--- src/rtl/ipu_isa_pkg.sv ---
// Shared ISA constants and sequencing types for the image-processing unit.
// Provides the 4-bit opcode map, the instruction issuer state encoding and
// small helpers used to classify opcodes and size counters.
package ipu_isa_pkg;

  localparam logic [3:0] READ         = 4'b0001;
  localparam logic [3:0] WRITE        = 4'b0010;
  localparam logic [3:0] CONV         = 4'b0011;
  localparam logic [3:0] CONV_TRSP    = 4'b0100;
  localparam logic [3:0] CONV_ROB     = 4'b0101;
  localparam logic [3:0] B2G          = 4'b0110;
  localparam logic [3:0] CONVERT_GREY = 4'b1100;
  localparam logic [3:0] PHOTO_CONV   = 4'b1110;
  localparam logic [3:0] READ_IMAGE   = 4'b1111;

  typedef enum logic [2:0] {
    IDLE,
    ISSUE,
    WAIT_ACK,
    WAIT_DONE,
    RD_LAT,
    HOLD,
    CAPTURE,
    RESPOND
  } issuer_state_t;

  // Level-triggered opcodes are held on the bus instead of being pulsed.
  function automatic logic is_level_op(input logic [3:0] op);
    return (op == PHOTO_CONV) || (op == CONVERT_GREY);
  endfunction

  // Opcodes that complete without an activate pulse.
  function automatic logic is_silent_op(input logic [3:0] op);
    return is_level_op(op) || (op == READ_IMAGE);
  endfunction

  function automatic int unsigned max3(input int unsigned a,
                                       input int unsigned b,
                                       input int unsigned c);
    int unsigned m;
    m = a;
    if (b > m) m = b;
    if (c > m) m = c;
    return m;
  endfunction

endpackage

--- src/rtl/issue_timer.sv ---
// Loadable down-counter shared by all timed states of the issuer.
// Ports:
//   clk, reset  - clock and synchronous active-high reset (count -> 0)
//   load        - load load_value (has priority over enable)
//   load_value  - count to load
//   enable      - decrement by one, saturating at zero
//   terminal    - high while the count is 1, i.e. the last counted cycle
module issue_timer #(
  parameter int unsigned WIDTH = 11
) (
  input  logic             clk,
  input  logic             reset,
  input  logic             load,
  input  logic [WIDTH-1:0] load_value,
  input  logic             enable,
  output logic             terminal
);

  logic [WIDTH-1:0] count;

  always_ff @(posedge clk) begin
    if (reset) begin
      count <= '0;
    end else if (load) begin
      count <= load_value;
    end else if (enable && (count != '0)) begin
      count <= count - 1'b1;
    end
  end

  assign terminal = (count == WIDTH'(1));

endmodule

--- src/rtl/instruction_issuer.sv ---
// Accepts one instruction word at a time, issues it to the coprocessor,
// tracks completion (ack/busy handshake, fixed read latency or fixed hold
// time) and returns a single response word, flagging timeouts.
// Ports:
//   clk, reset                - clock, synchronous active-high reset
//   cmd_valid/cmd_ready/cmd_data - command handshake; opcode in cmd_data[3:0]
//   instruction               - word driven to the coprocessor (0 when idle)
//   activate_signal           - bit0 one-cycle activate pulse, bit1 always 0
//   wait_signal               - coprocessor busy
//   data_read                 - coprocessor / image memory read data
//   rsp_valid/rsp_ready/rsp_data/rsp_err - response handshake, err = timeout
//   busy                      - high whenever not idle
module instruction_issuer
  import ipu_isa_pkg::*;
#(
  parameter int unsigned TIMEOUT_CYCLES = 1024,
  parameter int unsigned READ_LATENCY   = 2,
  parameter int unsigned HOLD_CYCLES    = 4
) (
  input  logic        clk,
  input  logic        reset,
  input  logic        cmd_valid,
  input  logic [31:0] cmd_data,
  output logic        cmd_ready,
  output logic [31:0] instruction,
  output logic [1:0]  activate_signal,
  input  logic        wait_signal,
  input  logic [31:0] data_read,
  output logic        rsp_valid,
  output logic [31:0] rsp_data,
  output logic        rsp_err,
  input  logic        rsp_ready,
  output logic        busy
);

  localparam int unsigned ACK_WINDOW = 2;
  localparam int unsigned CNT_MAX =
    max3(max3(TIMEOUT_CYCLES, READ_LATENCY, HOLD_CYCLES), ACK_WINDOW, 1);
  localparam int unsigned CNT_W = $clog2(CNT_MAX + 1);

  issuer_state_t state;
  logic [31:0]   instr_reg;
  logic [3:0]    opcode;

  logic             tmr_load;
  logic [CNT_W-1:0] tmr_value;
  logic             tmr_enable;
  logic             tmr_terminal;

  // instr_reg is cleared on return to IDLE, so it doubles as the bus value.
  assign instruction = instr_reg;
  assign opcode      = instr_reg[3:0];

  issue_timer #(.WIDTH(CNT_W)) u_timer (
    .clk        (clk),
    .reset      (reset),
    .load       (tmr_load),
    .load_value (tmr_value),
    .enable     (tmr_enable),
    .terminal   (tmr_terminal)
  );

  // Each timed state gets its count loaded on the cycle before it is entered.
  always_comb begin
    tmr_load   = 1'b0;
    tmr_value  = '0;
    tmr_enable = 1'b0;
    case (state)
      ISSUE: begin
        tmr_load = 1'b1;
        if (opcode == READ_IMAGE)  tmr_value = CNT_W'(READ_LATENCY);
        else if (is_level_op(opcode)) tmr_value = CNT_W'(HOLD_CYCLES);
        else                       tmr_value = CNT_W'(ACK_WINDOW);
      end
      WAIT_ACK: begin
        if (wait_signal) begin
          tmr_load  = 1'b1;
          tmr_value = CNT_W'(TIMEOUT_CYCLES);
        end else begin
          tmr_enable = 1'b1;
        end
      end
      WAIT_DONE: tmr_enable = wait_signal;
      RD_LAT:    tmr_enable = 1'b1;
      HOLD:      tmr_enable = 1'b1;
      default:   ;
    endcase
  end

  always_ff @(posedge clk) begin
    if (reset) begin
      state           <= IDLE;
      instr_reg       <= '0;
      cmd_ready       <= 1'b1;
      activate_signal <= '0;
      rsp_valid       <= 1'b0;
      rsp_data        <= '0;
      rsp_err         <= 1'b0;
      busy            <= 1'b0;
    end else begin
      activate_signal <= '0;
      case (state)
        IDLE: begin
          if (cmd_valid && cmd_ready) begin
            instr_reg <= cmd_data;
            cmd_ready <= 1'b0;
            busy      <= 1'b1;
            state     <= ISSUE;
            // Registered pulse: asserted for the single ISSUE cycle.
            if (!is_silent_op(cmd_data[3:0])) activate_signal <= 2'b01;
          end
        end
        ISSUE: begin
          if (opcode == READ_IMAGE)      state <= RD_LAT;
          else if (is_level_op(opcode))  state <= HOLD;
          else                           state <= WAIT_ACK;
        end
        WAIT_ACK: begin
          if (wait_signal)       state <= WAIT_DONE;
          else if (tmr_terminal) state <= CAPTURE;
        end
        WAIT_DONE: begin
          if (!wait_signal) begin
            state <= CAPTURE;
          end else if (tmr_terminal) begin
            rsp_data  <= '0;
            rsp_err   <= 1'b1;
            rsp_valid <= 1'b1;
            state     <= RESPOND;
          end
        end
        RD_LAT: begin
          if (tmr_terminal) state <= CAPTURE;
        end
        HOLD: begin
          if (tmr_terminal) begin
            rsp_data  <= '0;
            rsp_err   <= 1'b0;
            rsp_valid <= 1'b1;
            state     <= RESPOND;
          end
        end
        CAPTURE: begin
          rsp_data  <= (opcode == READ) ? {16'h0, data_read[15:0]} : data_read;
          rsp_err   <= 1'b0;
          rsp_valid <= 1'b1;
          state     <= RESPOND;
        end
        RESPOND: begin
          if (rsp_ready) begin
            rsp_valid <= 1'b0;
            cmd_ready <= 1'b1;
            busy      <= 1'b0;
            instr_reg <= '0;
            state     <= IDLE;
          end
        end
        default: state <= IDLE;
      endcase
    end
  end

endmodule

--- config.mk ---
export PLATFORM = asap7
export DESIGN_NAME = instruction_issuer
export DESIGN_NICKNAME = d
export VERILOG_FILES = /design/src/rtl/ipu_isa_pkg.sv /design/src/rtl/issue_timer.sv /design/src/rtl/instruction_issuer.sv
export SDC_FILE = /design/constraint.sdc
export NUM_CORES = 1
export LEC_CHECK = 0
export ABC_CLOCK_PERIOD_IN_PS = 225
export BUFFER_PORTS_ARGS = -buffer_cell BUFx2_ASAP7_75t_R
export CAP_MARGIN = 20
export CORE_MARGIN = 0.75
export CORE_UTILIZATION = 51
export CORNER = BC
export CTS_CLUSTER_SIZE = 14
export DETAILED_ROUTE_END_ITERATION = 16
export GPL_TIMING_DRIVEN = 0
export PLACE_DENSITY = 0.88
export SETUP_SLACK_MARGIN = 30.0
export SYNTH_ARGS = -nofsm -noshare
export SYNTH_HDL_FRONTEND = slang
export SYNTH_SLANG_ARGS = --single-unit
--- constraint.sdc ---
# times in ps, capacitances in fF
create_clock -name clk -period 225 [get_ports clk]
set_input_delay 45 -clock clk [delete_from_list [all_inputs] [get_ports clk]]
set_output_delay 45 -clock clk [all_outputs]
set_load 2 [all_outputs]
==> flow_summary.ini, run 1 <==
[setup_path]
reg2reg_from = u_timer.count[7]$_SDFFE_PP0P_
setup.worst_path.start = u_timer.count[7]$_SDFFE_PP0P_
end_kind = register
cp_data_required_time_ps = 272
critical_path_class = reg -> reg
cp_max_fo = 8
cp.arrival_ps = 242
worst_setup_path_start_kind = register
reg2reg_depth = 6

[clocking]
htree_num_levels = 3
clk_latency_ps = 48
cts_buffer_depth = 2
cts_hold_buf = 0
clockRootBuffer = BUFx2
cts_tree = done
clock_sinks = 83
cts.clk_slew.worst_paths_ps = 29
numCtsBuffers = 9

[placement]
pre_cts_ws_ps = 7.335
io_buffers = 136
hpwl_microns = 834.6
gp_congestion = 0.5598

[floorplan]
die_area_sq_um = 129.7
die_x_microns = 11.39
start_util_pct = 51.94
rows = 36
ios = 139
core_area_sq_um = 96.05
die_h_microns = 11.39

[power_and_ir_drop]
p_int_mw = 1.290
clkPwrFrac_pct = 13.5
p_comb_share_pct = 47.5
leakagePower_nw = 42.10
swShare_pct = 35.65
power_frac_seq_pct = 39.0
p_sw_uw = 715.0
cellPowerDensity_nw_per_um2 = 30460
vdd_drop_max_uv = 10120
p_total_mw = 2.005

[min_path]
hp-start = data_read[9]
holdPathStages = 2
min_path_type = in -> reg

[timing]
timing.fmax_ghz = 5.142
setup_violations = 0
max_slew_margin_pct = 87.06
setup_slack_ps = 30.52
slew_viol_final = 0
holdWs_ps = 5.795
skew_ps = 4.393
tightest_slew_ps = 41.40
setup_tns_ps = 0
min_period_over_period_pct = 86.44
min_period_ps = 194.5
hold_violations = 0
rsz0062_at_grt = yes

[global_route]
grt_overflow = 0
grt_max_degree = 14
grt_pass1_vias = 3923
grt_pass1_wl_microns = 1669
track_usage_pct = 9.969

[synthesis]
syn_area_sq_um = 49.89
synth-seq-cells = 83
yosys_warnings = 1
avgSynthCellArea_sq_um = 0.1345
synth_nets = 440
synthCells = 371
synthArstFlopShare_pct = 0
synth_cell_types = 32
ys_seq_area_share_pct = 48.51
ys.flop_type = DFFHQNx1

[layout]
areaGrowthSynthToFinish_pct = 31.97
finalCoreUtilization_pct = 68.55
drive_above_1_share_pct = 47.52
nets = 610
diodes = 0

[drt]
dr_wl_m4_microns = 162
viasPerCell = 6.601
drc = 0
wl_m3_microns = 518
first_iter_violations = 66
wl_per_cell_microns = 1.778
ant_nets = 0
vias = 4073
routed_wl_microns = 1097
wl_m2_microns = 362
first_pass_iters = 4

[outcome]
status = complete, no violations

[job]
maxCapViolCount = 0
-- cells in the mapped netlist (4+ instances only) --
cell type,instances,share of area [%]
XNOR2x2,4,1.3
AND3x1,8,1.4
AO32x1,46,11
OR3x1,4,0.70
AO21x1,10,1.8
OA211x2,6,1.4
AND4x1,7,1.4
OR4x1,6,1.2
INVx1,81,7.1
NOR2x1,7,1.2
BUFx2,20,2.9
DFFHQNx1,83,49
OR2x2,7,1.2
OAI21x1,6,1.4
AO22x1,20,5.3
NAND2x1,10,1.8
OA21x2,11,2.3
AOI21x1,6,1.4
AND2x2,14,2.5
-- final timing paths --
path,to,slack (ps)
max reg2reg,rsp_data[11]$_SDFFE_PP0P_,31
max,rsp_data[11]$_SDFFE_PP0P_,31
min,rsp_data[9]$_SDFFE_PP0P_,6
min reg2reg,busy$_SDFFE_PP0P_,36
-- placed cells by master, fill, tap and decap left out, drive strengths merged, types with 4 or more instances in the layout --
master  count
OA21       11
XNOR2       4
BUF       193
INV        85
AOI21       6
OR2         7
AO22       20
OAI21       6
AND4        8
NOR2        7
DFFHQN     83
AO32       46
AO21       10
AND2       14
OA211       6
AND3        8
NAND2      10
OR3         4
OR4         6
-- cell type report --
| class | instances | area (sq um) |
|---|---|---|
| inverters | 81 | 3.601 |
| flip-flops and latches | 83 | 24.26 |
| well taps | 72 | 2.100 |
| plain buffers | 23 | 2.056 |
| fillers | 453 | 30.21 |
| clock buffers | 11 | 0.8456 |
| tie cells | 1 | 0.04374 |
| repair buffers | 159 | 11.98 |
| multi-input cells | 183 | 20.63 |
| clock inverters | 4 | 0.3208 |
-- what timing repair did --
item / CTS / global route
resized for setup: 10 / 19
setup buffers: 8 / 12
endpoints found under the setup margin: 64 / 58
pin swaps: 3 / 9
gates cloned: 0 / 3
-- critical path: stages (launching register included) --
cell	delay, ps
DFFHQNx2	46
AND4x2	28
NAND2x1	9
OR4x2	31
OA211x2	35
BUFx3	22
AO22x1	19
-- state kept, by name (all words and copies together), names as in the netlist --
| name | count |
|---|---|
| instruction | 32 |
| rsp_data | 32 |
| u_timer.count | 11 |
| state | 3 |
| activate_signal | 1 |
| busy | 1 |
| cmd_ready | 1 |
| rsp_err | 1 |
| rsp_valid | 1 |
-- power groups by stage --
stage	registers (mW)	logic (mW)	clock network, mW
finish	0.782	0.953	0.271
global route	0.787	0.988	0.291
CTS	0.781	0.881	0.274
detailed placement	0.809	0.837	0
global placement	0.808	0.827	0
floorplan	0.802	0.688	0
-- kinds of logic after synthesis --
group,share of synthesized area (%)
compound gates,26.48
simple gates,12.22
other cells,0.08767
flops,48.51
buf+inv,10.78
xor+xnor,1.929
-- stage by stage --
step / std cells / area, sq um
2_1_floorplan: 371 / 49.94
4_1_cts: 602 / 64.09
3_5_place_dp: 579 / 61.95
3_3_place_gp: 579 / 61.95
6_report: 617 / 65.84
5_1_grt: 617 / 65.84
-- per-layer routing --
layer / track usage (%) / share of wire [%]
M4: 5.721 / 15
M2: 19.43 / 33
M3: 20.67 / 47
M6: 0 / 0
M7: 0 / 0
M5: 2.851 / 4.8
(Power assumes the default switching activity.)
==> inputs of run 2 (changes only) <==
- BUFFER_PORTS_ARGS: -buffer_cell BUFx2_ASAP7_75t_R -> -buffer_cell BUFx4_ASAP7_75t_R
==> flow_summary.ini, run 2 (synthesis results as in run 1) <==
[setup_path]
cp.arrival_ps = 232
worst_setup_path_start_kind = register
end_kind = register
reg2reg_slack_ps = 32
cp_data_required_time_ps = 264
path_buf_inv = 0
reg2reg_depth = 5
crit_family = simple AND/OR/NAND/NOR gates
cp_max_fo = 5
cp_cell_sequence = AND4x1 -> AND2x2 -> AND3x1 -> AND5x1 -> OR2x2
regToRegEndpoint = u_timer.count[9]$_SDFFE_PP0P_
critical_path_class = reg -> reg
cpMaxStageDelayCell = DFFHQNx1
max_stage_delay_ps = 55
reg2reg_from = u_timer.count[2]$_SDFFE_PP0P_

[timing]
slew_viol_final = 0
timing.fmax_ghz = 5.194
setup_violations = 0
min_period_ps = 192.5
tightest_slew_ps = 45.10
hold_violations = 0
setup_tns_ps = 0
min_period_over_period_pct = 85.57
max_slew_margin_pct = 85.91
setup_slack_ps = 32.47
rsz0062_at_grt = yes
skew_ps = 4.687

[floorplan]
start_util_pct = 51.94
die_x_microns = 11.39
ios = 139
die_h_microns = 11.39
core_area_sq_um = 96.05
rows = 36
die_area_sq_um = 129.7

[drt]
first_iter_violations = 92
drc = 0
vias = 3996
ant_nets = 0
first_pass_iters = 3
routed_wl_microns = 1097
wl_per_cell_microns = 1.795
viasPerCell = 6.540

[layout]
diodes = 0
nets = 603
drive_above_1_share_pct = 46.75
finish.instance_area_sq_um = 69.88
fillers = 465
areaGrowthSynthToFinish_pct = 40.06
layout_common_cells = BUFx4, INVx1, DFFHQNx1
finalCoreUtilization_pct = 72.75
final_common_cell = BUFx4

[global_route]
grt_pass1_vias = 3910
grt_pass1_wl_microns = 1714
track_usage_pct = 10.28
grt_max_degree = 15
grt_overflow = 0

[clocking]
numCtsBuffers = 9
clockRootBuffer = BUFx2
cts_tree = done
clock_sinks = 83
htree_num_levels = 3
clk_latency_ps = 48
cts_buffer_depth = 2
cts.clk_slew.worst_paths_ps = 31

[power_and_ir_drop]
vdd_drop_max_uv = 10470
leakagePower_nw = 46.97
cellPowerDensity_nw_per_um2 = 31070
p_total_mw = 2.172

[placement]
pre_cts_ws_ps = 7.902
hpwl_microns = 847.7
placed_area_sq_um = 65.92
io_buffers = 136
gp_congestion = 0.5541

[job]
maxCapViolCount = 0

[min_path]
min_path_type = in -> reg
hold_path_end = state[2]$_SDFFE_PP0P_
hp-start = reset
holdPathStages = 2

[outcome]
status = complete, no violations
[run 2: cell types whose count changed in the layout (fill, tap and decap cells not counted), sizes merged]
| cell | change |
|---|---|
| BUF | -6 |
[run 2: metrics by stage]
stage	hold WS [ps]	cells
2_1_floorplan	34.15	371
3_3_place_gp	35.17	579
3_5_place_dp	35.57	579
4_1_cts	9.192	605
5_1_grt	7.359	611
6_report	9.277	611
[run 2: layout make-up]
cell class / count / area (sq um) / share of cell area [%]
buffer: 23 / 2.027 / 2.900
clock buffer: 12 / 1.604 / 2.295
clock inverter: 4 / 0.3208 / 0.4590
inverter: 81 / 3.572 / 5.112
multi-input combinational: 183 / 20.67 / 29.58
sequential: 83 / 24.26 / 34.72
tap: 72 / 2.100 / 3.004
tie: 1 / 0.04374 / 0.06259
timing repair buffer: 152 / 15.28 / 21.87
[run 2: worst max-delay path by stage]
stage	start	to	slack, ps	cells past startpoint
floorplan	u_timer.count[7]$_SDFFE_PP0P_	rsp_data[18]$_SDFFE_PP0P_	25	6
global placement	u_timer.count[7]$_SDFFE_PP0P_	rsp_data[6]$_SDFFE_PP0P_	9	6
detailed placement	u_timer.count[7]$_SDFFE_PP0P_	rsp_data[0]$_SDFFE_PP0P_	8	6
CTS	state[2]$_SDFFE_PP0P_	instruction[0]$_SDFFE_PP0P_	29	6
global route	state[2]$_SDFFE_PP0P_	u_timer.count[9]$_SDFFE_PP0P_	29	6
finish	u_timer.count[2]$_SDFFE_PP0P_	u_timer.count[9]$_SDFFE_PP0P_	32	5
[run 2: what timing repair did]
action,4_1_cts,5_1_grt
endpoints found under the setup margin,64,43
pin swaps,2,2
resized for setup,12,10
hold endpoints to repair,0,0
hold buffers,0,0
setup buffers,10,6
[run 2: worst reg2reg max path: stages, from the launching register on]
cell and delay (ps):
DFFHQNx1 55, AND4x1 37, AND2x2 23, AND3x1 23, AND5x1 31, OR2x2 15
[run 2: per-layer routing]
layer  vias to the layer above  wire [microns]  GRT usage, %
M7                           -               0             0
M6                           0               0             0
M5                           0              49         3.183
M4                          58             156         5.785
M3                         274             519         21.02
M2                        2047             371         20.28
M1                        1617               -             -
[run 2: where the power goes]
part	total, mW	internal (mW)	switching, mW
sequential	0.783	0.727	0.0567
clock	0.390	0.189	0.201
combinational	0.998	0.530	0.468
total	2.17	1.45	0.726
==> inputs of run 3 (changes only) <==
- CTS_BUF_LIST: default -> BUFx16f_ASAP7_75t_R
==> flow_summary.ini, run 3 (synthesis results as in run 1) <==
[outcome]
status = complete, no violations

[placement]
gp_congestion = 0.5541
placed_area_sq_um = 65.92
io_buffers = 136
hpwl_microns = 847.7

[drt]
first_iter_violations = 72
vias = 4041
first_pass_iters = 3
dr_wl_m4_microns = 160
ant_nets = 0
drc = 0
wl_per_cell_microns = 1.836
wl_m2_microns = 367
routed_wl_microns = 1111
viasPerCell = 6.679
wl_m3_microns = 535

[global_route]
grt_overflow = 0
grt_pass1_vias = 3978
use_m2_pct = 20.41
grt-busiest-layer = M3
grt_pass1_wl_microns = 1747
m3_usage_pct = 21.80
track_usage_pct = 10.53
grt_max_degree = 15
grtUsagem4_pct = 5.912

[clocking]
clockRootBuffer = BUFx16f
htree_num_levels = 3
clock_sinks = 83
cts_buffer_depth = 2
cts_tree = done
cts.clk_slew.worst_paths_ps = 11
clk_latency_ps = 38
numCtsBuffers = 9

[job]
maxCapViolCount = 0

[layout]
multi_input_area_sq_um = 20.66
ff_latch_area_sq_um = 24.25
diodes = 0
nets = 597
finish.instance_area_sq_um = 71.31
final_common_cell = BUFx4
layout_common_cells = BUFx4, INVx1, DFFHQNx1
fillers = 440
drive_above_1_share_pct = 45.59
areaGrowthSynthToFinish_pct = 42.93

[timing]
slew_viol_final = 0
setup_tns_ps = 0
tightest_slew_ps = 43.12
hold_violations = 0
max_slew_margin_pct = 86.52
rsz0062_at_grt = yes
min_period_ps = 196.1
timing.fmax_ghz = 5.101
skew_ps = 4.360
min_period_over_period_pct = 87.13
setup_violations = 0

[floorplan]
die_area_sq_um = 129.7
rows = 36
die_h_microns = 11.39
start_util_pct = 51.94
ios = 139
core_area_sq_um = 96.05
die_x_microns = 11.39

[setup_path]
end_kind = register
critical_path_class = reg -> reg
cp_cell_sequence = AND4x2 -> NAND2x1 -> OR4x2 -> OA211x2 -> BUFx6f -> AO32x1
cp.arrival_ps = 228
max_stage_delay_ps = 41
cpMaxStageDelayCell = DFFHQNx1
worst_setup_path_start_kind = register
cp_max_fo = 10
cp_data_required_time_ps = 257

[power_and_ir_drop]
p_comb_share_pct = 39.7
power_frac_seq_pct = 32.1
p_int_mw = 1.702
leakagePower_nw = 48.47
p_sw_uw = 768.7
clkPwrFrac_pct = 28.2
p_total_mw = 2.471
vdd_drop_max_uv = 13050
swShare_pct = 31.11
cellPowerDensity_nw_per_um2 = 34640

[min_path]
min_path_type = in -> reg
[run 3: cell count changes in the layout (fill, tap and decap cells not counted), sizes merged]
cell	previous run	this run
INV	85	86
BUF	187	180
[run 3: metal layers]
layer	part of all wire, %	vias up
M1	-	1605
M2	33	2094
M3	48	279
M4	14	63
M5	4.4	0
M6	0	0
M7	0	-
[run 3: per-stage QoR]
stage / cells / hold slack (ps) / setup slack, ps / util (%)
floorplan: 371 / 34.15 / 24.74 / -
global placement: 579 / 35.17 / 8.545 / 68.62
detailed placement: 579 / 35.57 / 7.902 / 68.62
CTS: 602 / 24.33 / 30.55 / 73.66
global route: 605 / 23.37 / 24.78 / 74.24
finish: 605 / 23.51 / 28.95 / 74.24
[run 3: repair_timing]
| action | CTS | global route |
|---|---|---|
| endpoints found under the setup margin | 64 | 68 |
| setup buffers | 7 | 3 |
| pin swaps | 3 | 3 |
| resized for setup | 10 | 11 |
| hold buffers | 0 | 0 |
[run 3: power by group through the flow]
stage | Combinational, mW | Clock, mW | Sequential (mW)
after floorplan | 0.688 | 0 | 0.802
after global placement | 0.884 | 0 | 0.808
after detailed placement | 0.894 | 0 | 0.810
after CTS | 0.937 | 0.701 | 0.792
after global routing | 1.02 | 0.717 | 0.798
final | 0.980 | 0.697 | 0.794
[run 3: cell type report]
cell class                      instances  share of cell area, %
Buffer                                 23                  2.862
Clock buffer                           11                  4.948
Clock inverter                          5                 0.5111
Inverter                               81                  5.009
Multi-Input combinational cell        183                  28.97
Sequential cell                        83                  34.00
Tap cell                               72                  2.944
Tie cell                                1                0.06134
Timing Repair Buffer                  146                  20.69
[run 3: critical path, delay by kind of cell, from the launching register on]
kind / cells / cell delay [ps]
AOI/OAI and AO/OA: 2 / 53
buffers and inverters: 1 / 19
DFF: 1 / 41
and+or+nand+nor: 3 / 74
[run 3: worst paths after layout]
| check | startpoint | to | slack (ps) | depth (start not counted) |
|---|---|---|---|---|
| worst max register to register | u_timer.count[10]$_SDFFE_PP0P_ | rsp_data[21]$_SDFFE_PP0P_ | 29 | 6 |
| worst min register to register | busy$_SDFFE_PP0P_ | busy$_SDFFE_PP0P_ | 35 | 1 |
| worst min-delay path | reset | state[1]$_SDFFE_PP0P_ | 24 | 2 |
| worst max-delay path | u_timer.count[10]$_SDFFE_PP0P_ | rsp_data[21]$_SDFFE_PP0P_ | 29 | 6 |
